## src/rtl/vga_frame_blitter_if.sv

```systemverilog
// Bundles the blitter's game-side inputs, ROM port and VGA-adapter outputs.
// The slave modport is the blitter's view, the master modport is the surrounding system's view.
interface vga_frame_blitter_if #(
    parameter int X_W     = 9,
    parameter int Y_W     = 8,
    parameter int COLOR_W = 3,
    parameter int ADDR_W  = 17,
    parameter int NUM_SRC = 4
);
    logic [1:0]                 iGameMode;
    logic                       iVSync;
    logic                       iStart;
    logic                       iFillEn;
    logic [COLOR_W-1:0]         iFillColor;
    logic [NUM_SRC*COLOR_W-1:0] iRomData;
    logic [ADDR_W-1:0]          oRomAddr;
    logic [X_W-1:0]             oX;
    logic [Y_W-1:0]             oY;
    logic [COLOR_W-1:0]         oColor;
    logic                       oWriteEn;
    logic                       oBusy;
    logic                       oDone;
    logic                       oMissed;

    modport slave (
        input  iGameMode, iVSync, iStart, iFillEn, iFillColor, iRomData,
        output oRomAddr, oX, oY, oColor, oWriteEn, oBusy, oDone, oMissed
    );

    modport master (
        output iGameMode, iVSync, iStart, iFillEn, iFillColor, iRomData,
        input  oRomAddr, oX, oY, oColor, oWriteEn, oBusy, oDone, oMissed
    );
endinterface

```

## src/rtl/vga_frame_blitter.sv

```systemverilog
// Copies one H_RES x V_RES frame from a selected image ROM (or a fill colour) into the VGA framebuffer.
// Pixel writes trail their ROM address by ROM_LAT+1 cycles; no backpressure, triggers while busy are dropped and flagged.
module vga_frame_blitter #(
    parameter int H_RES   = 320,
    parameter int V_RES   = 240,
    parameter int X_W     = 9,
    parameter int Y_W     = 8,
    parameter int COLOR_W = 3,
    parameter int ADDR_W  = 17,
    parameter int NUM_SRC = 4,
    parameter int ROM_LAT = 1
) (
    input  logic               clk,
    input  logic               iResetn,
    vga_frame_blitter_if.slave bus
);
    localparam logic [ADDR_W-1:0] LAST_ADDR = ADDR_W'(H_RES*V_RES-1);
    localparam logic [X_W-1:0]    LAST_X    = X_W'(H_RES-1);
    localparam int                DRN_W     = $clog2(ROM_LAT+2);
    localparam logic [DRN_W-1:0]  DRN_END   = DRN_W'(ROM_LAT);

    typedef enum logic [1:0] {IDLE, SWEEP, DRAIN, DONE} state_e;

    state_e              state_q, state_d;
    logic                vs_meta_q, vs_sync_q, vs_prev_q;
    logic [ADDR_W-1:0]   addr_q, addr_d;
    logic [X_W-1:0]      x_q, x_d;
    logic [Y_W-1:0]      y_q, y_d;
    logic [DRN_W-1:0]    drn_q, drn_d;
    logic [1:0]          sel_q, sel_d;
    logic                fill_q, fill_d;
    logic [COLOR_W-1:0]  fcol_q, fcol_d;
    logic                trig;

    logic [ROM_LAT-1:0]  pv_q;
    logic [X_W-1:0]      px_q [ROM_LAT];
    logic [Y_W-1:0]      py_q [ROM_LAT];
    logic [COLOR_W-1:0]  rom_pix;
    logic                owe_q;
    logic [X_W-1:0]      ox_q;
    logic [Y_W-1:0]      oy_q;
    logic [COLOR_W-1:0]  ocol_q;

    always_ff @(posedge clk or negedge iResetn) begin
        if (!iResetn) begin
            vs_meta_q <= 1'b0;
            vs_sync_q <= 1'b0;
            vs_prev_q <= 1'b0;
        end else begin
            vs_meta_q <= bus.iVSync;
            vs_sync_q <= vs_meta_q;
            vs_prev_q <= vs_sync_q;
        end
    end

    assign trig = (vs_prev_q & ~vs_sync_q) | bus.iStart;

    always_ff @(posedge clk or negedge iResetn) begin
        if (!iResetn) begin
            state_q <= IDLE;
            addr_q  <= '0;
            x_q     <= '0;
            y_q     <= '0;
            drn_q   <= '0;
            sel_q   <= '0;
            fill_q  <= 1'b0;
            fcol_q  <= '0;
        end else begin
            state_q <= state_d;
            addr_q  <= addr_d;
            x_q     <= x_d;
            y_q     <= y_d;
            drn_q   <= drn_d;
            sel_q   <= sel_d;
            fill_q  <= fill_d;
            fcol_q  <= fcol_d;
        end
    end

    always_comb begin
        state_d = state_q;
        addr_d  = addr_q;
        x_d     = x_q;
        y_d     = y_q;
        drn_d   = drn_q;
        sel_d   = sel_q;
        fill_d  = fill_q;
        fcol_d  = fcol_q;
        case (state_q)
            IDLE: begin
                if (trig) begin
                    state_d = SWEEP;
                    addr_d  = '0;
                    x_d     = '0;
                    y_d     = '0;
                    // Out-of-range modes fall back to source 0.
                    sel_d   = ({30'd0, bus.iGameMode} < 32'(NUM_SRC)) ? bus.iGameMode : 2'd0;
                    fill_d  = bus.iFillEn;
                    fcol_d  = bus.iFillColor;
                end
            end
            SWEEP: begin
                if (addr_q == LAST_ADDR) begin
                    state_d = DRAIN;
                    drn_d   = '0;
                end else begin
                    addr_d = addr_q + 1'b1;
                    if (x_q == LAST_X) begin
                        x_d = '0;
                        y_d = y_q + 1'b1;
                    end else begin
                        x_d = x_q + 1'b1;
                    end
                end
            end
            DRAIN: begin
                if (drn_q == DRN_END) state_d = DONE;
                else                  drn_d   = drn_q + 1'b1;
            end
            DONE: begin
                state_d = IDLE;
                addr_d  = '0;
            end
            default: state_d = IDLE;
        endcase
    end

    always_comb begin
        rom_pix = '0;
        for (int s = 0; s < NUM_SRC; s++) begin
            if (sel_q == 2'(s)) rom_pix = bus.iRomData[s*COLOR_W +: COLOR_W];
        end
    end

    // Coordinates ride a ROM_LAT-deep shadow pipe so they meet their ROM word at the output register.
    always_ff @(posedge clk or negedge iResetn) begin
        if (!iResetn) begin
            pv_q <= '0;
            for (int i = 0; i < ROM_LAT; i++) begin
                px_q[i] <= '0;
                py_q[i] <= '0;
            end
            owe_q  <= 1'b0;
            ox_q   <= '0;
            oy_q   <= '0;
            ocol_q <= '0;
        end else begin
            pv_q[0] <= (state_q == SWEEP);
            px_q[0] <= x_q;
            py_q[0] <= y_q;
            for (int i = 1; i < ROM_LAT; i++) begin
                pv_q[i] <= pv_q[i-1];
                px_q[i] <= px_q[i-1];
                py_q[i] <= py_q[i-1];
            end
            owe_q <= pv_q[ROM_LAT-1];
            if (pv_q[ROM_LAT-1]) begin
                ox_q   <= px_q[ROM_LAT-1];
                oy_q   <= py_q[ROM_LAT-1];
                ocol_q <= fill_q ? fcol_q : rom_pix;
            end
        end
    end

    assign bus.oRomAddr = addr_q;
    assign bus.oX       = ox_q;
    assign bus.oY       = oy_q;
    assign bus.oColor   = ocol_q;
    assign bus.oWriteEn = owe_q;
    assign bus.oBusy    = (state_q == SWEEP) || (state_q == DRAIN);
    assign bus.oDone    = (state_q == DONE);
    assign bus.oMissed  = trig && (state_q != IDLE);
endmodule

```

## src/flat_wrapper.sv

```systemverilog
// flat-port wrapper written by rule: the top's interface ports become plain ports
module vga_frame_blitter_flat 
#(
    parameter int H_RES   = 320,
    parameter int V_RES   = 240,
    parameter int X_W     = 9,
    parameter int Y_W     = 8,
    parameter int COLOR_W = 3,
    parameter int ADDR_W  = 17,
    parameter int NUM_SRC = 4,
    parameter int ROM_LAT = 1
)
  (clk, iResetn, bus_iGameMode, bus_iVSync, bus_iStart, bus_iFillEn, bus_iFillColor, bus_iRomData, bus_oRomAddr, bus_oX, bus_oY, bus_oColor, bus_oWriteEn, bus_oBusy, bus_oDone, bus_oMissed);
  vga_frame_blitter_if #(.X_W(X_W), .Y_W(Y_W), .COLOR_W(COLOR_W), .ADDR_W(ADDR_W), .NUM_SRC(NUM_SRC)) bus_i ();
  input  logic clk;
  input  logic iResetn;
  input wire logic [$bits(bus_i.iGameMode)-1:0] bus_iGameMode;
  input wire logic [$bits(bus_i.iVSync)-1:0] bus_iVSync;
  input wire logic [$bits(bus_i.iStart)-1:0] bus_iStart;
  input wire logic [$bits(bus_i.iFillEn)-1:0] bus_iFillEn;
  input wire logic [$bits(bus_i.iFillColor)-1:0] bus_iFillColor;
  input wire logic [$bits(bus_i.iRomData)-1:0] bus_iRomData;
  output wire logic [$bits(bus_i.oRomAddr)-1:0] bus_oRomAddr;
  output wire logic [$bits(bus_i.oX)-1:0] bus_oX;
  output wire logic [$bits(bus_i.oY)-1:0] bus_oY;
  output wire logic [$bits(bus_i.oColor)-1:0] bus_oColor;
  output wire logic [$bits(bus_i.oWriteEn)-1:0] bus_oWriteEn;
  output wire logic [$bits(bus_i.oBusy)-1:0] bus_oBusy;
  output wire logic [$bits(bus_i.oDone)-1:0] bus_oDone;
  output wire logic [$bits(bus_i.oMissed)-1:0] bus_oMissed;
  assign bus_i.iGameMode = bus_iGameMode;
  assign bus_i.iVSync = bus_iVSync;
  assign bus_i.iStart = bus_iStart;
  assign bus_i.iFillEn = bus_iFillEn;
  assign bus_i.iFillColor = bus_iFillColor;
  assign bus_i.iRomData = bus_iRomData;
  assign bus_oRomAddr = bus_i.oRomAddr;
  assign bus_oX = bus_i.oX;
  assign bus_oY = bus_i.oY;
  assign bus_oColor = bus_i.oColor;
  assign bus_oWriteEn = bus_i.oWriteEn;
  assign bus_oBusy = bus_i.oBusy;
  assign bus_oDone = bus_i.oDone;
  assign bus_oMissed = bus_i.oMissed;
  vga_frame_blitter #(.H_RES(H_RES), .V_RES(V_RES), .X_W(X_W), .Y_W(Y_W), .COLOR_W(COLOR_W), .ADDR_W(ADDR_W), .NUM_SRC(NUM_SRC), .ROM_LAT(ROM_LAT)) u_core (.clk(clk), .iResetn(iResetn), .bus(bus_i));
endmodule
```

## config.mk

```make
export PLATFORM = ihp-sg13g2
export DESIGN_NAME = vga_frame_blitter_flat
export DESIGN_NICKNAME = d
export VERILOG_FILES = /design/src/rtl/vga_frame_blitter_if.sv /design/src/rtl/vga_frame_blitter.sv /design/src/flat_wrapper.sv
export SDC_FILE = /design/constraint.sdc
export NUM_CORES = 1
export LEC_CHECK = 0
export ABC_AREA = 1
export BUFFER_PORTS_ARGS = -buffer_cell sg13g2_buf_2
export CAP_MARGIN = 20
export CORE_MARGIN = 24
export CORE_UTILIZATION = 50
export CTS_BUF_LIST = sg13g2_buf_4 sg13g2_buf_8
export CTS_CLUSTER_SIZE = 4
export DETAILED_ROUTE_END_ITERATION = 10
export GPL_TIMING_DRIVEN = 0
export PLACE_DENSITY = 0.88
export RECOVER_POWER = 100
export SYNTH_ARGS = -nofsm -noshare
export SYNTH_HDL_FRONTEND = slang
export SYNTH_SLANG_ARGS = --single-unit
```

## constraint.sdc

```tcl
create_clock -name clk -period 1.1 [get_ports clk]
set_input_delay 0 -clock clk [delete_from_list [all_inputs] [get_ports clk]]
set_output_delay 0 -clock clk [all_outputs]
set_load 0.01 [all_outputs]
```

## ihp-sg13g2_excerpts/config.mk

```make
# From ihp-sg13g2/config.mk (excerpt)
# The design's config.mk overrides what is set with ?=.
export DONT_USE_CELLS += \
sg13g2_lgcp_1 \
sg13g2_sighold \
sg13g2_slgcp_1 \
sg13g2_dfrbp_2
export CORE_MARGIN ?= 17.5
export PLACE_DENSITY ?= 0.65
export MIN_ROUTING_LAYER    ?= Metal2
export MAX_ROUTING_LAYER    ?= Metal5
```

## ihp-sg13g2_excerpts/tech.lef

```lef
# From ihp-sg13g2/lef/sg13g2_tech.lef (excerpt)
LAYER Metal1
  TYPE ROUTING ;
  DIRECTION HORIZONTAL ;
  PITCH 0.42 ;
  WIDTH 0.16 ;
END Metal1
LAYER Metal2
  TYPE ROUTING ;
  DIRECTION VERTICAL ;
  PITCH 0.48 ;
  WIDTH 0.20 ;
END Metal2
LAYER Metal3
  TYPE ROUTING ;
  DIRECTION HORIZONTAL ;
  PITCH 0.42 ;
  WIDTH 0.20 ;
END Metal3
LAYER Metal4
  TYPE ROUTING ;
  DIRECTION VERTICAL ;
  PITCH 0.48 ;
  WIDTH 0.20 ;
END Metal4
LAYER Metal5
  TYPE ROUTING ;
  DIRECTION HORIZONTAL ;
  PITCH 0.42 ;
  WIDTH 0.20 ;
END Metal5
# From ihp-sg13g2/lef/sg13g2_stdcell.lef (excerpt)
SITE CoreSite
  CLASS CORE ;
  SIZE 0.48 BY 3.78 ;
END CoreSite
```

## ihp-sg13g2_excerpts/setRC.tcl

```tcl
# From ihp-sg13g2/setRC.tcl (excerpt)
# Resistance in kohm and capacitance in pF, per um of wire. Final timing uses extracted values instead.
set_layer_rc -layer Metal2 -resistance 2.53519E-03 -capacitance 1.69121E-04
set_layer_rc -layer Metal3 -resistance 1.54329E-03 -capacitance 1.82832E-04
set_layer_rc -layer Metal4 -resistance 6.31424E-04 -capacitance 1.66454E-04
set_layer_rc -layer Metal5 -resistance 6.84051E-04 -capacitance 8.57431E-05
set_wire_rc -signal -resistance 2.07259E-03 -capacitance 1.73072E-04
set_wire_rc -clock -resistance 2.48603E-03 -capacitance 1.44812E-04
```

## ihp-sg13g2_excerpts/cells.lib

```liberty
/* Parts of the Liberty data used for synthesis and timing (excerpt, values as in the source).
   Cells: for some kinds of gate, the type with the most total area after synthesis (run 1). Some
   cells of the worst setup path after layout (run 1) are included. Delay tables are given for some
   arcs of that path, cut to the rows and columns near its slews and loads. Where several tables fit
   an arc's edges, the slowest sets its delay; tables that set no delay on this path are left out.
   The other tables are samples, cut to their first index points. Other cells, attributes and tables
   are omitted. */
/* ihp-sg13g2/lib/sg13g2_stdcell_typ_1p20V_25C.lib */
library (sg13g2_stdcell_typ_1p20V_25C) {
  delay_model : table_lookup;
  capacitive_load_unit (1,pf);
  leakage_power_unit : "1pW";
  time_unit : "1ns";
  voltage_unit : "1V";
  input_threshold_pct_fall : 50;
  input_threshold_pct_rise : 50;
  nom_temperature : 25;
  nom_voltage : 1.2;
  output_threshold_pct_fall : 50;
  output_threshold_pct_rise : 50;
  slew_lower_threshold_pct_fall : 20;
  slew_lower_threshold_pct_rise : 20;
  slew_upper_threshold_pct_fall : 80;
  slew_upper_threshold_pct_rise : 80;
  operating_conditions (sg13g2_stdcell_typ_1p20V_25C) {
    process : 1;
    temperature : 25;
    voltage : 1.2;
  }
  power_lut_template (POWER_7x7ds1) {
    variable_1 : input_transition_time;
    variable_2 : total_output_net_capacitance;
  }
  lu_table_template (TIMING_DELAY_7x7ds1) {
    variable_1 : input_net_transition;
    variable_2 : total_output_net_capacitance;
  }
  power_lut_template (passive_POWER_7x1ds1) {
    variable_1 : input_transition_time;
  }
  cell (sg13g2_a21o_2) {
    area : 14.5152;
    pin (X) {
      direction : "output";
      function : "((A1*A2)+B1)";
      timing () {
        related_pin : "A1";
        timing_sense : positive_unate;
        timing_type : combinational;
        when : "!B1";
        cell_rise (TIMING_DELAY_7x7ds1) {
          index_1 ("0.0186, 0.0966");
          index_2 ("0.001, 0.0468");
          values ( \
            "0.086373, 0.163742", \
            "0.124011, 0.201969" \
          );
        }
      }
    }
    pin (A1) {
      direction : "input";
      capacitance : 0.00289873;
    }
    pin (A2) {
      direction : "input";
      capacitance : 0.00289238;
    }
    pin (B1) {
      direction : "input";
      capacitance : 0.00274853;
    }
  }
  cell (sg13g2_a21oi_1) {
    area : 9.072;
    cell_leakage_power : 114.477;
    pin (Y) {
      direction : "output";
      function : "!((A1*A2)+B1)";
    }
    pin (A1) {
      direction : "input";
      capacitance : 0.00301392;
    }
    pin (A2) {
      direction : "input";
      capacitance : 0.00304949;
    }
    pin (B1) {
      direction : "input";
      capacitance : 0.00287829;
    }
  }
  cell (sg13g2_buf_8) {
    area : 23.5872;
    pin (X) {
      direction : "output";
      function : "A";
      timing () {
        related_pin : "A";
        timing_sense : positive_unate;
        timing_type : combinational;
        cell_rise (TIMING_DELAY_7x7ds1) {
          index_1 ("0.0186, 0.0966");
          index_2 ("0.001, 0.1872");
          values ( \
            "0.0558704, 0.128711", \
            "0.0936785, 0.167695" \
          );
        }
      }
    }
    pin (A) {
      direction : "input";
      capacitance : 0.00856578;
    }
  }
  cell (sg13g2_dfrbpq_1) {
    area : 48.9888;
    cell_leakage_power : 510.516;
    pin (Q) {
      direction : "output";
      function : "IQ";
    }
    pin (CLK) {
      direction : "input";
      capacitance : 0.00276968;
      internal_power () {
        rise_power (passive_POWER_7x1ds1) {
          index_1 ("0.0186, 0.0966");
          values ( \
            "0.0110468, 0.0106605" \
          );
        }
      }
    }
    pin (D) {
      direction : "input";
      capacitance : 0.00141962;
    }
    pin (RESET_B) {
      direction : "input";
      capacitance : 0.00508666;
    }
    ff (IQ,IQN) {
      clear : "RESET_B'";
      clocked_on : "CLK";
      next_state : "D";
    }
  }
  cell (sg13g2_inv_1) {
    area : 5.4432;
    cell_leakage_power : 63.0032;
    pin (Y) {
      direction : "output";
      function : "!(A)";
    }
    pin (A) {
      direction : "input";
      capacitance : 0.00286745;
    }
  }
  cell (sg13g2_mux2_1) {
    area : 18.144;
    cell_leakage_power : 246.339;
    pin (X) {
      direction : "output";
      function : "(!S*A0)+(S*A1)";
      internal_power () {
        related_pin : "S";
        rise_power (POWER_7x7ds1) {
          index_1 ("0.0186, 0.0966");
          index_2 ("0.001, 0.0234, 0.039");
          values ( \
            "0.00907677, 0.00945737, 0.00948487", \
            "0.00898543, 0.00934673, 0.00940513" \
          );
        }
      }
    }
    pin (A0) {
      direction : "input";
      capacitance : 0.00278055;
    }
    pin (A1) {
      direction : "input";
      capacitance : 0.00288461;
    }
    pin (S) {
      direction : "input";
      capacitance : 0.00505031;
    }
  }
  cell (sg13g2_nand3b_1) {
    area : 12.7008;
    pin (Y) {
      direction : "output";
      function : "!(!A_N*B*C)";
      timing () {
        related_pin : "C";
        timing_sense : negative_unate;
        timing_type : combinational;
        cell_fall (TIMING_DELAY_7x7ds1) {
          index_1 ("0.0186, 0.0966, 0.174");
          index_2 ("0.001, 0.0234");
          values ( \
            "0.0602347, 0.196311", \
            "0.0852217, 0.226951", \
            "0.10193, 0.253028" \
          );
        }
      }
    }
    pin (A_N) {
      direction : "input";
      capacitance : 0.00222256;
    }
    pin (B) {
      direction : "input";
      capacitance : 0.00297309;
    }
    pin (C) {
      direction : "input";
      capacitance : 0.00298984;
    }
  }
  cell (sg13g2_nor2_1) {
    area : 7.2576;
    cell_leakage_power : 82.9235;
    pin (Y) {
      direction : "output";
      function : "!(A+B)";
    }
    pin (A) {
      direction : "input";
      capacitance : 0.00304068;
    }
    pin (B) {
      direction : "input";
      capacitance : 0.00291906;
    }
  }
  cell (sg13g2_nor2b_2) {
    area : 12.7008;
    pin (Y) {
      direction : "output";
      function : "!(A+!B_N)";
      timing () {
        related_pin : "A";
        timing_sense : negative_unate;
        timing_type : combinational;
        cell_rise (TIMING_DELAY_7x7ds1) {
          index_1 ("0.0186, 0.0966");
          index_2 ("0.001, 0.0468");
          values ( \
            "0.0307219, 0.166918", \
            "0.0513053, 0.202243" \
          );
        }
      }
    }
    pin (A) {
      direction : "input";
      capacitance : 0.00567165;
    }
    pin (B_N) {
      direction : "input";
      capacitance : 0.00268047;
    }
  }
}
```

# After elaboration in Yosys (flattened, before gate mapping)
# Cells that the tools add are included.
# W data, S select, Z words.
op_classes:
  addsub: 4
  multipliers: 0
  n_div: 0
  magnitude_cmp: 0
  eq_ne: 15
  shift: 0
  muxes: 23
  n_bitwise: 3
  reduce_logical: 14
ops:
  columns: ["operator", "count"]
  rows:
  - ["$pmux W17 S3", 1]
  - ["$mux W17", 2]
  - ["$mux W9", 3]
  - ["$mux W8", 3]
  - ["$pmux W9 S2", 1]
  - ["$add A17 B1 Y17 const B", 1]
  - ["$eq A17 B17 Y1 const B", 1]
  - ["$pmux W8 S2", 1]
  - ["$mux W3", 5]
  - ["$reduce_and A3 Y1", 4]
  - ["$mux W2", 5]
  - ["$add A9 B1 Y9 const B", 1]
  - ["$eq A9 B9 Y1 const B", 1]
  - ["$add A8 B1 Y8 const B", 1]
  - ["$eq A2 B2 Y1 const B", 4]
  - ["$ne A2 B1 Y1 const B", 4]
  - ["$pmux W2 S4", 1]
  - ["$eq A2 B1 Y1 const B", 3]
  - ["$reduce_bool A2 Y1", 3]
  - ["$logic_not A2 Y1", 2]
  - ["$ne A2 B2 Y1 const B", 2]
  - ["$pmux W2 S2", 1]
  - ["$reduce_and A4 Y1", 1]
  - ["$reduce_bool A3 Y1", 1]
  - ["7 further kinds", 7]
totals:
  regBits: 86
  latchBits: 0
  mem_bits_rw: 0
  romBits: 0
  in_bits: 22
  out_inout_bits: 41
  memories: 0

# Longest topological paths before layout
# Gate-level depths: netlist (run 1).
logic_depth:
  ltp_word: 6
  mapped_depth: 11
  mapped_depth_nobuf: 11

# Worst setup path before layout (run 1)
# Ideal clock, no wire load.
synth_timing:
  path_kind: "flip-flop to flip-flop"
  startpoint: "register u_core.addr_q[5] (netlist: u_core.bus.oRomAddr[5])"
  endpoint: "register u_core.y_q[0]"
  setup_time_ns: 0.127
  arrival_time_ns: 1.035
  t_required_ns: 0.973
  slack_ns: -0.062
  stages_incl_launch_ff: 12
  n_path_buf: 2
  cell_sequence: "dfrbpq_1 -> nand2_1 -> nor2b_1 -> nand2_2 -> nor2b_2 -> a21o_1 -> buf_8 -> nand2_2 -> nand2_2 -> buf_8 -> nand2_2 -> o21ai_1"
synth_between:
  elab_chain_len: 3
synth_rtl:
  columns: ["item", "line", "rtl"]
  rows:
  - ["start, declared", "vga_frame_blitter.sv:26", "logic [ADDR_W-1:0] addr_q, addr_d;"]
  - ["start signal, assigned", "vga_frame_blitter.sv:70", "addr_q <= addr_d;"]
  - ["$eq A17 B17 Y1", "vga_frame_blitter.sv:103", "if (addr_q == LAST_ADDR) begin"]
  - ["$ne A2 B2 Y1 (no line)", null, null]
  - ["$reduce_and A4 Y1 (no line)", null, null]
  - ["end signal, assigned", "vga_frame_blitter.sv:72", "y_q <= y_d;"]
  - ["end, declared", "vga_frame_blitter.sv:28", "logic [Y_W-1:0] y_q, y_d;"]
# No other way between the ends.
# A chain may end at the register's enable or synchronous reset.

# Worst setup path in the final report (run 1)
layout_timing:
  startpoint: "register u_core.addr_q[1] (netlist: u_core.bus.oRomAddr[1])"
  endpoint: "register u_core.state_q[1]"
layout_between:
  elab_chain_len: 3
layout_rtl:
  columns: ["item", "line", "rtl"]
  rows:
  - ["$eq A17 B17 Y1", "vga_frame_blitter.sv:103", null]
  - ["$ne A2 B1 Y1 (no line)", null, null]
  - ["$reduce_and A3 Y1 (no line)", null, null]
  - ["end signal, assigned", "vga_frame_blitter.sv:69", "state_q <= state_d;"]
  - ["end, declared", "vga_frame_blitter.sv:24", "state_e state_q, state_d;"]
# No other way between the ends.

# Use of the excerpt's cells after synthesis (run 1)
synth_cells_by_type:
  columns: ["lib_cell", "count", "total_area_um2"]
  rows:
  - ["dfrbpq_1", 86, 4213.0]
  - ["mux2_1", 22, 399.2]
  - ["nor2_1", 39, 283.0]
  - ["a21oi_1", 24, 217.7]
  - ["inv_1", 40, 217.7]
  - ["buf_8", 3, 70.8]
  - ["nand3b_1", 3, 38.1]
  - ["nor2b_2", 2, 25.4]
  - ["other types (20)", 126, 1170.2]
  - ["all cells", 345, 6635.2]

# Cell delays on the worst setup path of the routed design (run 1)
# Extracted parasitics: loads include the wires, and delays are computed at the effective capacitance, not at the whole load.
layout_path_start:
  path_kind: "flip-flop to flip-flop"
  launch_clk_at_ns: 0.3328
layout_path_arcs:
  columns: ["lib_cell", "pins", "edges", "input_wire_delay_ns", "input_slew_ns", "load_cap_pF", "arc_delay_ns", "t_out_ns"]
  rows:
  - ["dfrbpq_2", "CLK->Q", "rise->rise", 0.0000, 0.0350, 0.0126, 0.1934, 0.5262]
  - ["nand2_2", "A->Y", "rise->fall", 0.0001, 0.0392, 0.0217, 0.0811, 0.6075]
  - ["nor2_2", "B->Y", "fall->rise", 0.0003, 0.0764, 0.0166, 0.1004, 0.7082]
  - ["nand2_2", "A->Y", "rise->fall", 0.0004, 0.0907, 0.0101, 0.0708, 0.7794]
  - ["nor2b_2", "A->Y", "fall->rise", 0.0001, 0.0523, 0.0213, 0.1026, 0.8820]
  - ["buf_1", "A->X", "rise->rise", 0.0003, 0.1058, 0.0040, 0.0944, 0.9767]
  - ["a21o_2", "A1->X", "rise->rise", 0.0000, 0.0293, 0.0195, 0.1226, 1.0993]
  - ["buf_2", "A->X", "rise->rise", 0.0004, 0.0554, 0.0131, 0.0923, 1.1920]
  - ["buf_8", "A->X", "rise->rise", 0.0002, 0.0384, 0.0260, 0.0752, 1.2674]
  - ["nand3b_1", "C->Y", "rise->fall", 0.0001, 0.0266, 0.0176, 0.1642, 1.4316]
  - ["a21oi_1", "A2->Y", "fall->rise", 0.0002, 0.1672, 0.0120, 0.1704, 1.6022]
layout_path_end:
  arrival_time_ns: 1.6026
  t_required_ns: 1.2866
  slack_ns: -0.3160

==> results of run 1 <==
-- timing repair --
item,in CTS,in global routing
endpoints found under the setup margin,43,45
resized for setup,69,65
hold buffers,12,0
pin swaps,34,40
hold endpoints to repair,10,0
setup buffers,70,26
-- critical path, stage by stage (launching register included) --
cell	delay, ns
dfrbpq_2	0.19
nand2_2	0.08
nor2_2	0.10
nand2_2	0.07
nor2b_2	0.10
buf_1	0.09
a21o_2	0.12
buf_2	0.09
buf_8	0.08
nand3b_1	0.16
a21oi_1	0.17
-- how the worst max path moves through the flow --
stage	start	to	slack, ns	depth (start not counted)
floorplan	u_core.bus.oRomAddr[0]	u_core.y_q[0]	-0.02	11
global placement	u_core.state_q[0]	u_core.y_q[4]	-0.20	9
detailed placement	u_core.state_q[0]	u_core.y_q[6]	-0.52	11
CTS	u_core.bus.oRomAddr[1]	u_core.x_q[8]	-0.10	12
global route	u_core.bus.oRomAddr[2]	u_core.state_q[1]	-0.42	10
finish	u_core.bus.oRomAddr[1]	u_core.state_q[1]	-0.32	10
-- cell type report --
cell class              instances  area [sq um]  area share
repair buffers                184          1918      0.2056
multi-input cells             210          2344      0.2513
flip-flops and latches         86          4237      0.4542
clock inverters                15         81.65    0.008753
inverters                      42         277.6     0.02976
clock buffers                  17         391.9     0.04202
plain buffers                   6         78.02    0.008364
-- power by group --
part	internal [W]	total, W	switching, W
logic	0.00188	0.00366	0.00178
clock network	0.00114	0.00201	0.000874
registers	0.00505	0.00533	0.000279
total	0.00807	0.0110	0.00293
-- metrics by stage --
step / area (sq um) / util
after floorplan: 6653 / -
after global placement: 7216 / 0.5738
after detailed placement: 7376 / 0.5865
after CTS: 8874 / 0.7057
after global routing: 9328 / 0.7417
final: 9328 / 0.7417
-- layer usage --
metal	share of wire	wire, um	up-vias
Metal5	0.0010	18	-
Metal4	0.12	2056	4
Metal3	0.33	5916	295
Metal2	0.55	9887	1753
Metal1	-	-	1624
-- cells by family after synthesis --
group / synth area share
compound gates: 0.07464
simple gates: 0.1772
buf+inv: 0.05086
mux: 0.06016
flops: 0.6350
xor+xnor: 0.002188
-- sequential cells by signal, indices dropped and copies added (netlist names) --
signal               count
u_core.bus.oColor        3
u_core.bus.oRomAddr     17
u_core.bus.oWriteEn      1
u_core.bus.oX            9
u_core.bus.oY            8
u_core.drn_q             2
u_core.fcol_q            3
u_core.fill_q            1
u_core.pv_q              1
u_core.px_q              9
u_core.py_q              8
u_core.sel_q             2
u_core.state_q           2
u_core.vs_meta_q         1
u_core.vs_prev_q         1
u_core.vs_sync_q         1
u_core.x_q               9
u_core.y_q               8
-- placed cells by master, fill, tap and decap left out --
cell type and instances:
nor3_1 5, buf_4 2, a21o_2 1, a21oi_2 11, and3_1 1, nor2_2 27
dfrbpq_2 13, buf_8 33, dfrbpq_1 73, nor2b_1 5, inv_8 2, nand2b_1 7
nor2b_2 6, nor2_1 18, inv_2 10, buf_16 3, mux2_1 22, inv_1 44
inv_4 1, and2_2 1, nand2_1 9, o21ai_1 22, buf_2 60, nand3b_1 3
a22oi_1 2, dlygate4sd3_1 12, and2_1 1, buf_1 97, a221oi_1 3, nand2_2 30
a21oi_1 13, nand3_1 12, nand4_1 3, nor3_2 7, xor2_1 1
==> out/results.tsv, run 1 <==
stage	metric	value	unit
layout	fillCellCount	475	
sta	worst_slack	-0.3160	ns
logic_synthesis	yosysWarnings	1	
setup_path	timing.rr.end	u_core.state_q[1]	
sta	slew_headroom	0.8823	
pwr	power.total	0.01100	W
logic_synthesis	synth_top_area_share	0.6350	
floorplan	dieArea	26630	sq um
sta	period_share	1.287	
job	drv_cap	0	
floorplan	dieHeight	163.2	um
sta	rsz0062_at_grt	yes	
logic_synthesis	syn_inst	345	
min_path	hold_depth	6	
global_routing	track_usage	0.08208	
min_path	worstHoldEndpoint	u_core.bus.oColor[2]	
routing	postRouteAntennaNets	0	
sta	slew_violations	0	
floorplan	start_util	0.5276	
global_routing	top_usage_layer	Metal2	
layout	drive_above_1_share	0.3696	
sta	setup_viol	39	
logic_synthesis	ys.flop_type	dfrbpq_1	
sta	fin_setup_tns	-8.185	ns
global_routing	grt_max_degree	17	
routing	vias	3676	
global_routing	grt_util_metal4	0.007533	
routing	wl_per_cell	31.93	um
logic_synthesis	synth.most_common_cell	dfrbpq_1	
global_routing	grt_pass1_wl	23.99	mm
clock_network	cts-root-buf	buf_4	
layout	synthToLayoutAreaGrowth	40.58	%
logic_synthesis	synth_common_cells	dfrbpq_1, inv_1, nor2_1	
clock_network	cts-htree-levels	4	
clock_network	clock_path_buffers	2	
floorplan	taps	0	
logic_synthesis	ys_ff_latch	86	
clock_network	cts_buffers	17	
floorplan	io_pins	63	
sta	drv_fanout	1	
logic_synthesis	synth_cell_types	28	
run_status	violations	fanout limit, setup timing	
global_routing	grt_pass1_vias	3259	
global_routing	grt_util_metal2	0.2411	
logic_synthesis	yosysSeqAreaShare	0.6350	
global_routing	antenna_found_initial	0	
routing	drtPass1Iterations	4	
floorplan	die_w	163.2	um
routing	via_per_inst	6.564	
routing	drt_wl_total	17.88	mm
min_path	hold_path_class	in2reg	
placed_design	port_buffers	62	
floorplan	rows	29	
global_routing	grt-ovfl-total	0	
routing	post-route-drc-count	0	
setup_path	crit_required	1.29	ns
clock_network	cts_tree	done	
setup_path	criticalPathCategory	reg2reg	
setup_path	start_kind	flop	
logic_synthesis	syn_nets	367	
run_status	status	finished with violations	
pwr	pwr_density_cell	1179	nW/um^2
clock_network	clkSinkCount	86	
layout	diodes	0	
sta	fin_skew	0.007961	ns
setup_path	endpoint_kind	flop	
placed_design	place_congestion	0.4845	
sta	hold_violations	0	
sta	period_minus_slack	1.416	ns
setup_path	worst-r2r-setup-slack	-0.32	ns
logic_synthesis	synth.area.top_cells	dfrbpq_1, mux2_1, nor2_1, inv_1, a21oi_1	
logic_synthesis	synth_area	6635	sq um
logic_synthesis	yosys.area.top_type	dfrbpq_1	
floorplan	coreArea	12580	sq um
global_routing	grtUsagemetal3	0.09775	
setup_path	r2r_cells	10	
placed_design	dp_hpwl	9.185	mm
sta	worst_slew_pin_slew	0.2951	ns
layout	final_nets	569	
layout	fin_cells	560	
clock_network	clk_pin_slew	0.04	ns
pwr	p_leak	291.9	nW
placed_design	pre_cts_slack	-0.5215	ns
min_path	hold_start	bus_iRomData[11]	
setup_path	cp_max_fo	6	
setup_path	timing.rr.start	u_core.bus.oRomAddr[1]	
routing	first_iter_violations	263	
sta	max_freq	706.2	MHz
sta	hold_ws	0.07745	ns
setup_path	cp.arrival	1.60	ns
clock_network	worstSkewPairLatency	0.34	ns
placed_design	placed_cells	429	
pwr	max-vdd-ir-drop	0.01914	V
logic_synthesis	avgSynthCellArea	19.23	sq um
(Power assumes the default switching activity.)
==> run 2, diff against run 1 <==
Settings changed: CTS_CLUSTER_DIAMETER set to 40, SKIP_CTS_REPAIR_TIMING set to 1.
==> out/results.tsv, run 2 (same netlist as run 1, synthesis figures left out) <==
stage	metric	value	unit	change
run_status	status	finished with violations		
run_status	violations	fanout limit, setup timing		
layout	final_common_cell	dfrbpq_1		
sta	rsz0062_at_grt	yes		
floorplan	dieArea	26630	sq um	unchanged
pwr	max-vdd-ir-drop	0.01227	V	-36%
setup_path	critPathLaunch	u_core.bus.oRomAddr[0]		
global_routing	grt-ovfl-total	0		unchanged
pwr	pwr_density_cell	1177	nW/um^2	-0.23%
clock_network	cts-root-buf	buf_4		
sta	slew_headroom	0.8961		+0.01380
setup_path	worst-path-stages	12		+2
pwr	seqPwrFrac	0.512		+0.028
pwr	switching_share	0.2497		-0.01707
placed_design	place_congestion	0.4845		unchanged
routing	via_per_inst	6.010		-8.4%
layout	drive_above_1_share	0.3571		-0.01250
sta	worst_slew_pin_slew	0.2605	ns	-0.03460 ns
global_routing	grt_max_degree	17		unchanged
sta	period_minus_slack	1.316	ns	-0.1003 ns
pwr	p_sw	0.002597	W	-11%
routing	wl_per_cell	27.54	um	-14%
clock_network	clock_path_buffers	2		unchanged
sta	period_share	1.196		-0.09118
routing	post-route-drc-count	0		unchanged
setup_path	critPathSlowestCell	dfrbpq_2		
setup_path	max_stage_delay	0.20	ns	about the same
pwr	pwr-share-clk	0.190		+0.007
setup_path	cp.arrival	1.53	ns	-0.07 ns
floorplan	start_util	0.5276		unchanged
global_routing	grt_pass1_vias	2817		-14%
global_routing	antenna_found_initial	0		unchanged
setup_path	crit_family	simple AND/OR/NAND/NOR gates		
setup_path	crit_buf_inv	3		unchanged
clock_network	cts_tree	done		
pwr	internal_power	0.007804	W	-3.2%
global_routing	grt_pass1_wl	18.53	mm	-23%
layout	fin_area	8840	sq um	-5.2%
clock_network	cts-htree-levels	4		unchanged
setup_path	crit_required	1.31	ns	+0.02 ns
pwr	p_leak	310.1	nW	+6.3%
setup_path	endpoint_kind	flop		
layout	final_cell_mix	dfrbpq_1, buf_2, buf_1, inv_1, buf_8		
setup_path	timing.rr.start	u_core.bus.oRomAddr[0]		
placed_design	pre_cts_slack	-0.5215	ns	unchanged
clock_network	clk_pin_slew	0.04	ns	about the same
min_path	hold_path_class	in2reg		
sta	drv_fanout	1		unchanged
layout	synthToLayoutAreaGrowth	33.22	%	
layout	multi_input_area	2273	sq um	-3.0%
placed_design	placed_cells	429		unchanged
layout	diodes	0		unchanged
floorplan	io_pins	63		unchanged
setup_path	r2r_cells	12		+2
job	drv_cap	0		unchanged
setup_path	timing.rr.end	u_core.x_q[6]		
sta	hold_violations	0		unchanged
setup_path	cp-endpoint	u_core.x_q[6]		
routing	vias	3113		-15%
layout	fin_cells	518		-7.5%
routing	wl_metal4	826	um	-60%
placed_design	dp_hpwl	9.185	mm	unchanged
sta	max_freq	760.1	MHz	+7.6%
sta	worst_slack	-0.2157	ns	+0.1003 ns
routing	drt_wl_total	14.27	mm	-20%
layout	regArea	4235	sq um	about the same
floorplan	die_w	163.2	um	unchanged
floorplan	taps	0		unchanged
floorplan	coreArea	12580	sq um	unchanged
setup_path	criticalPathCategory	reg2reg		
layout	final_nets	527		-7.4%
placed_design	placed_area	7376	sq um	unchanged
clock_network	clkSinkCount	86		unchanged
min_path	hold_depth	4		-2
sta	slew_violations	0		unchanged
clock_network	cts_buffers	17		unchanged
clock_network	worstSkewPairLatency	0.34	ns	about the same
min_path	hold_start	bus_iRomData[0]		
routing	wl_metal2	8.304	mm	-16%
routing	postRouteAntennaNets	0		unchanged
layout	largest_reg_flops	17		unchanged
placed_design	port_buffers	62		unchanged
setup_path	worst-r2r-setup-slack	-0.22	ns	+0.10 ns
pwr	p_comb_frac	0.297		-0.036
setup_path	cpMostUsedCell	nand2_2		
layout	fillCellCount	516		+8.6%
setup_path	start_kind	flop		
sta	fin_skew	0.004714	ns	-0.003247 ns
routing	drtPass1Iterations	4		unchanged
setup_path	cp_max_fo	7		+1
routing	first_iter_violations	258		-1.9%
routing	dr_wl_metal3	5.134	mm	-13%
sta	setup_viol	40		+2.6%
floorplan	rows	29		unchanged
setup_path	crit_chain	nand2_2 -> nor2_2 -> nand2_2 -> nor2b_2 -> a21o_1 -> buf_8 -> nand2_2 -> buf_8 -> buf_16 -> nand3_1 -> nand2_1 -> nor2_1		
global_routing	track_usage	0.06208		-0.02001
floorplan	dieHeight	163.2	um	unchanged
[run 2: cell count changes in the layout (fill, tap and decap cells not counted), moves of 2 or more]
cell	delta
buf_1	-42
buf_2	+6
buf_8	-6
nor2_1	+6
nor2_2	-6
nand2_1	+5
nand2_2	-5
a21oi_1	+3
a21oi_2	-3
inv_1	+3
inv_2	-2
inv_8	-2
[run 2: worst min-delay path by stage]
stage,end,slack [ns]
floorplan,u_core.vs_meta_q,0.03
finish,u_core.bus.oColor[0],0.02
global placement,u_core.vs_meta_q,0.09
CTS,u_core.vs_meta_q,-0.27
detailed placement,u_core.vs_meta_q,0.09
global route,u_core.bus.oColor[0],0.01
[run 2: power groups by stage]
stage          registers [W]  clock network (W)  logic, W
2_1_floorplan        0.00532                  0   0.00127
3_3_place_gp         0.00531                  0   0.00182
3_5_place_dp         0.00534                  0   0.00200
4_1_cts              0.00530            0.00197   0.00201
5_1_grt              0.00538            0.00214   0.00332
6_report             0.00533            0.00198   0.00309
[run 2: final cells by class]
type | instances | area share
plain buffers | 7 | 0.01334
inverters | 42 | 0.02874
repair buffers | 141 | 0.1681
multi-input cells | 210 | 0.2572
clock buffers | 17 | 0.04433
flip-flops and latches | 86 | 0.4791
clock inverters | 15 | 0.009236
[run 2: worst min-delay path: cells and delay by family]
family | cells | cell delay (ns)
buffers and inverters | 1 | 0.06
AND/OR/NAND/NOR | 1 | 0.07
AO/OA/AOI/OAI | 2 | 0.19
[run 2: metal layers]
metal   vias to the layer above  part of all wire  GRT usage
Metal1                     1537                 -          -
Metal2                     1470              0.58     0.1774
Metal3                      106              0.36    0.08095
Metal4                        0             0.058   0.001541
Metal5                        -                 0          0
[run 2: through the flow]
stage	hold WS, ns	util	setup TNS [ns]	total power [W]
floorplan	0.03223	-	-0.1234	0.006595
global placement	0.09252	0.5738	-16.12	0.007136
global route	0.01294	0.7029	-7.499	0.01083
finish	0.02494	0.7029	-4.914	0.01040
detailed placement	0.09279	0.5865	-11.55	0.007337
CTS	-0.2660	0.6242	-12.22	0.009277
==> run 3, diff against run 2 <==
Settings changed: CELL_PAD_IN_SITES_DETAIL_PLACEMENT set to 2, CELL_PAD_IN_SITES_GLOBAL_PLACEMENT set to 2, CORE_UTILIZATION 50 to 36, PLACE_DENSITY 0.88 to 0.91.
==> out/results.tsv, run 3 (same netlist as run 1, synthesis figures left out) <==
stage	metric	value	unit	change
sta	hold_ws	-0.007249	ns	-0.03219 ns
pwr	p_leak	618.3	nW	+99%
global_routing	grt-ovfl-total	0		unchanged
global_routing	antenna_found_initial	0		unchanged
sta	worst_slack	-0.4032	ns	-0.1876 ns
floorplan	dieArea	33770	sq um	+27%
global_routing	track_usage	0.06122		-0.0008594
floorplan	io_pins	63		unchanged
clock_network	worstSkewPairLatency	0.34	ns	about the same
routing	drt_wl_total	18.80	mm	+32%
clock_network	clkSinkCount	86		unchanged
setup_path	criticalPathCategory	reg2reg		
setup_path	cp_max_fo	8		+1
global_routing	grt_pass1_vias	3037		+7.8%
clock_network	cts_tree	done		
layout	synthToLayoutAreaGrowth	33.42	%	
sta	drv_fanout	1		unchanged
setup_path	start_kind	flop		
routing	postRouteAntennaNets	0		unchanged
setup_path	r2r_cells	12		unchanged
sta	worst_slew_pin_slew	0.2851	ns	+0.02463 ns
layout	final_util	0.4943		-0.2086
routing	first_iter_violations	176		-32%
global_routing	grt_max_degree	17		unchanged
routing	wl_per_cell	36.09	um	+31%
clock_network	cts-root-buf	buf_4		
setup_path	endpoint_kind	flop		
routing	wl_metal4	841	um	+1.8%
setup_path	crit_chain	nand2_2 -> nor2_2 -> nand2_2 -> nor2b_2 -> a21o_1 -> buf_8 -> nand2_2 -> buf_8 -> buf_16 -> nand2_2 -> xor2_1 -> nor2_1		
layout	diodes	0		unchanged
min_path	hold_path_class	in2reg		
routing	drtPass1Iterations	4		unchanged
setup_path	critPathLaunch	u_core.bus.oRomAddr[1]		
setup_path	cp-endpoint	u_core.x_q[8]		
placed_design	port_buffers	62		unchanged
setup_path	cpMostUsedCell	nand2_2		
setup_path	crit_required	1.32	ns	about the same
layout	fin_cells	521		+0.58%
floorplan	start_util	0.3705		-0.1571
routing	vias	3250		+4.4%
sta	slew_headroom	0.8863		-0.009823
routing	dr_wl_metal3	6.360	mm	+24%
placed_design	place_congestion	0.4929		+1.7%
floorplan	rows	35		+21%
clock_network	cts_buffers	17		unchanged
sta	period_share	1.367		+0.1705
clock_network	clock_path_buffers	2		unchanged
run_status	status	finished with violations		
placed_design	dp_hpwl	10.79	mm	+17%
floorplan	die_w	183.8	um	+13%
layout	drive_above_1_share	0.3608		+0.003702
layout	largest_reg_flops	17		unchanged
setup_path	cp.arrival	1.72	ns	+0.19 ns
setup_path	critPathSlowestCell	dfrbpq_2		
sta	max_freq	665.2	MHz	-12%
placed_design	placed_cells	428		-0.23%
floorplan	dieHeight	183.8	um	+13%
clock_network	cts-htree-levels	4		unchanged
floorplan	coreArea	17910	sq um	+42%
clock_network	clk_pin_slew	0.04	ns	about the same
sta	fin_skew	0.005920	ns	+0.001206 ns
sta	rsz0062_at_grt	yes		
job	drv_cap	0		unchanged
floorplan	taps	0		unchanged
pwr	max-vdd-ir-drop	0.01696	V	+38%
setup_path	timing.rr.end	u_core.x_q[8]		
layout	fin_area	8852	sq um	+0.14%
sta	hold_violations	1		+1
setup_path	max_stage_delay	0.20	ns	about the same
routing	via_per_inst	6.238		+3.8%
routing	top_layer_used	Metal4		
run_status	violations	hold timing, fanout limit, setup timing		
setup_path	timing.rr.start	u_core.bus.oRomAddr[1]		
layout	final_nets	530		+0.57%
placed_design	placed_area	7368	sq um	about the same
setup_path	worst-r2r-setup-slack	-0.40	ns	-0.19 ns
sta	period_minus_slack	1.503	ns	+0.1876 ns
layout	final_cell_mix	dfrbpq_1, buf_2, buf_1, inv_1, nand2_2		
global_routing	grt_pass1_wl	22.71	mm	+23%
sta	slew_violations	0		unchanged
sta	setup_viol	39		-2.5%
routing	wl_metal2	11.60	mm	+40%
layout	final_common_cell	dfrbpq_1		
pwr	pwr_density_cell	1203	nW/um^2	+2.2%
routing	post-route-drc-count	0		unchanged
-- run 3: worst min path at each step --
stage                               start              endpoint  slack, ns  cells after the start
after floorplan                bus_iVSync      u_core.vs_meta_q       0.03                      0
after global placement         bus_iVSync      u_core.vs_meta_q       0.09                      1
after global routing      bus_iRomData[1]  u_core.bus.oColor[1]      0.009                      4
final                     bus_iRomData[1]  u_core.bus.oColor[1]     -0.007                      4
after CTS                      bus_iVSync      u_core.vs_meta_q      -0.27                      1
after detailed placement       bus_iVSync      u_core.vs_meta_q       0.09                      1
-- run 3: layer usage --
layer   global-route usage  vias up
Metal5                   0        -
Metal4                   0        0
Metal3             0.07956       92
Metal2              0.1768     1610
Metal1                   -     1548
-- run 3: final cells by class --
type | count | area (sq um)
Clock buffer | 17 | 391.9
Clock inverter | 15 | 81.65
Buffer | 7 | 117.9
Sequential cell | 86 | 4235
Fill cell | 1101 | 9056
Timing Repair Buffer | 144 | 1471
Multi-Input combinational cell | 210 | 2297
Inverter | 42 | 257.6
-- run 3: where the power goes --
part	switching, W	internal (W)
combinational	0.00162	0.00159
sequential	0.000322	0.00505
clock	0.000931	0.00114
total	0.00287	0.00778
-- run 3: through the flow --
stage / TNS [ns] / worst slack (ns) / power (W)
final: -9.816 / -0.4032 / 0.01065
after global routing: -13.82 / -0.5005 / 0.01112
after CTS: -14.13 / -0.5824 / 0.009499
after detailed placement: -12.50 / -0.5515 / 0.007427
after global placement: -21.12 / -0.2207 / 0.007182
after floorplan: -0.1234 / -0.02190 / 0.006595
-- run 3: worst max-delay path: cells and delay by family, from the launching register on --
family / cells / cell delay [ns]
buffers and inverters: 3 / 0.27
AND/OR/NAND/NOR: 7 / 0.59
XOR/XNOR: 1 / 0.15
AO/OA/AOI/OAI: 1 / 0.17
flip-flops: 1 / 0.20
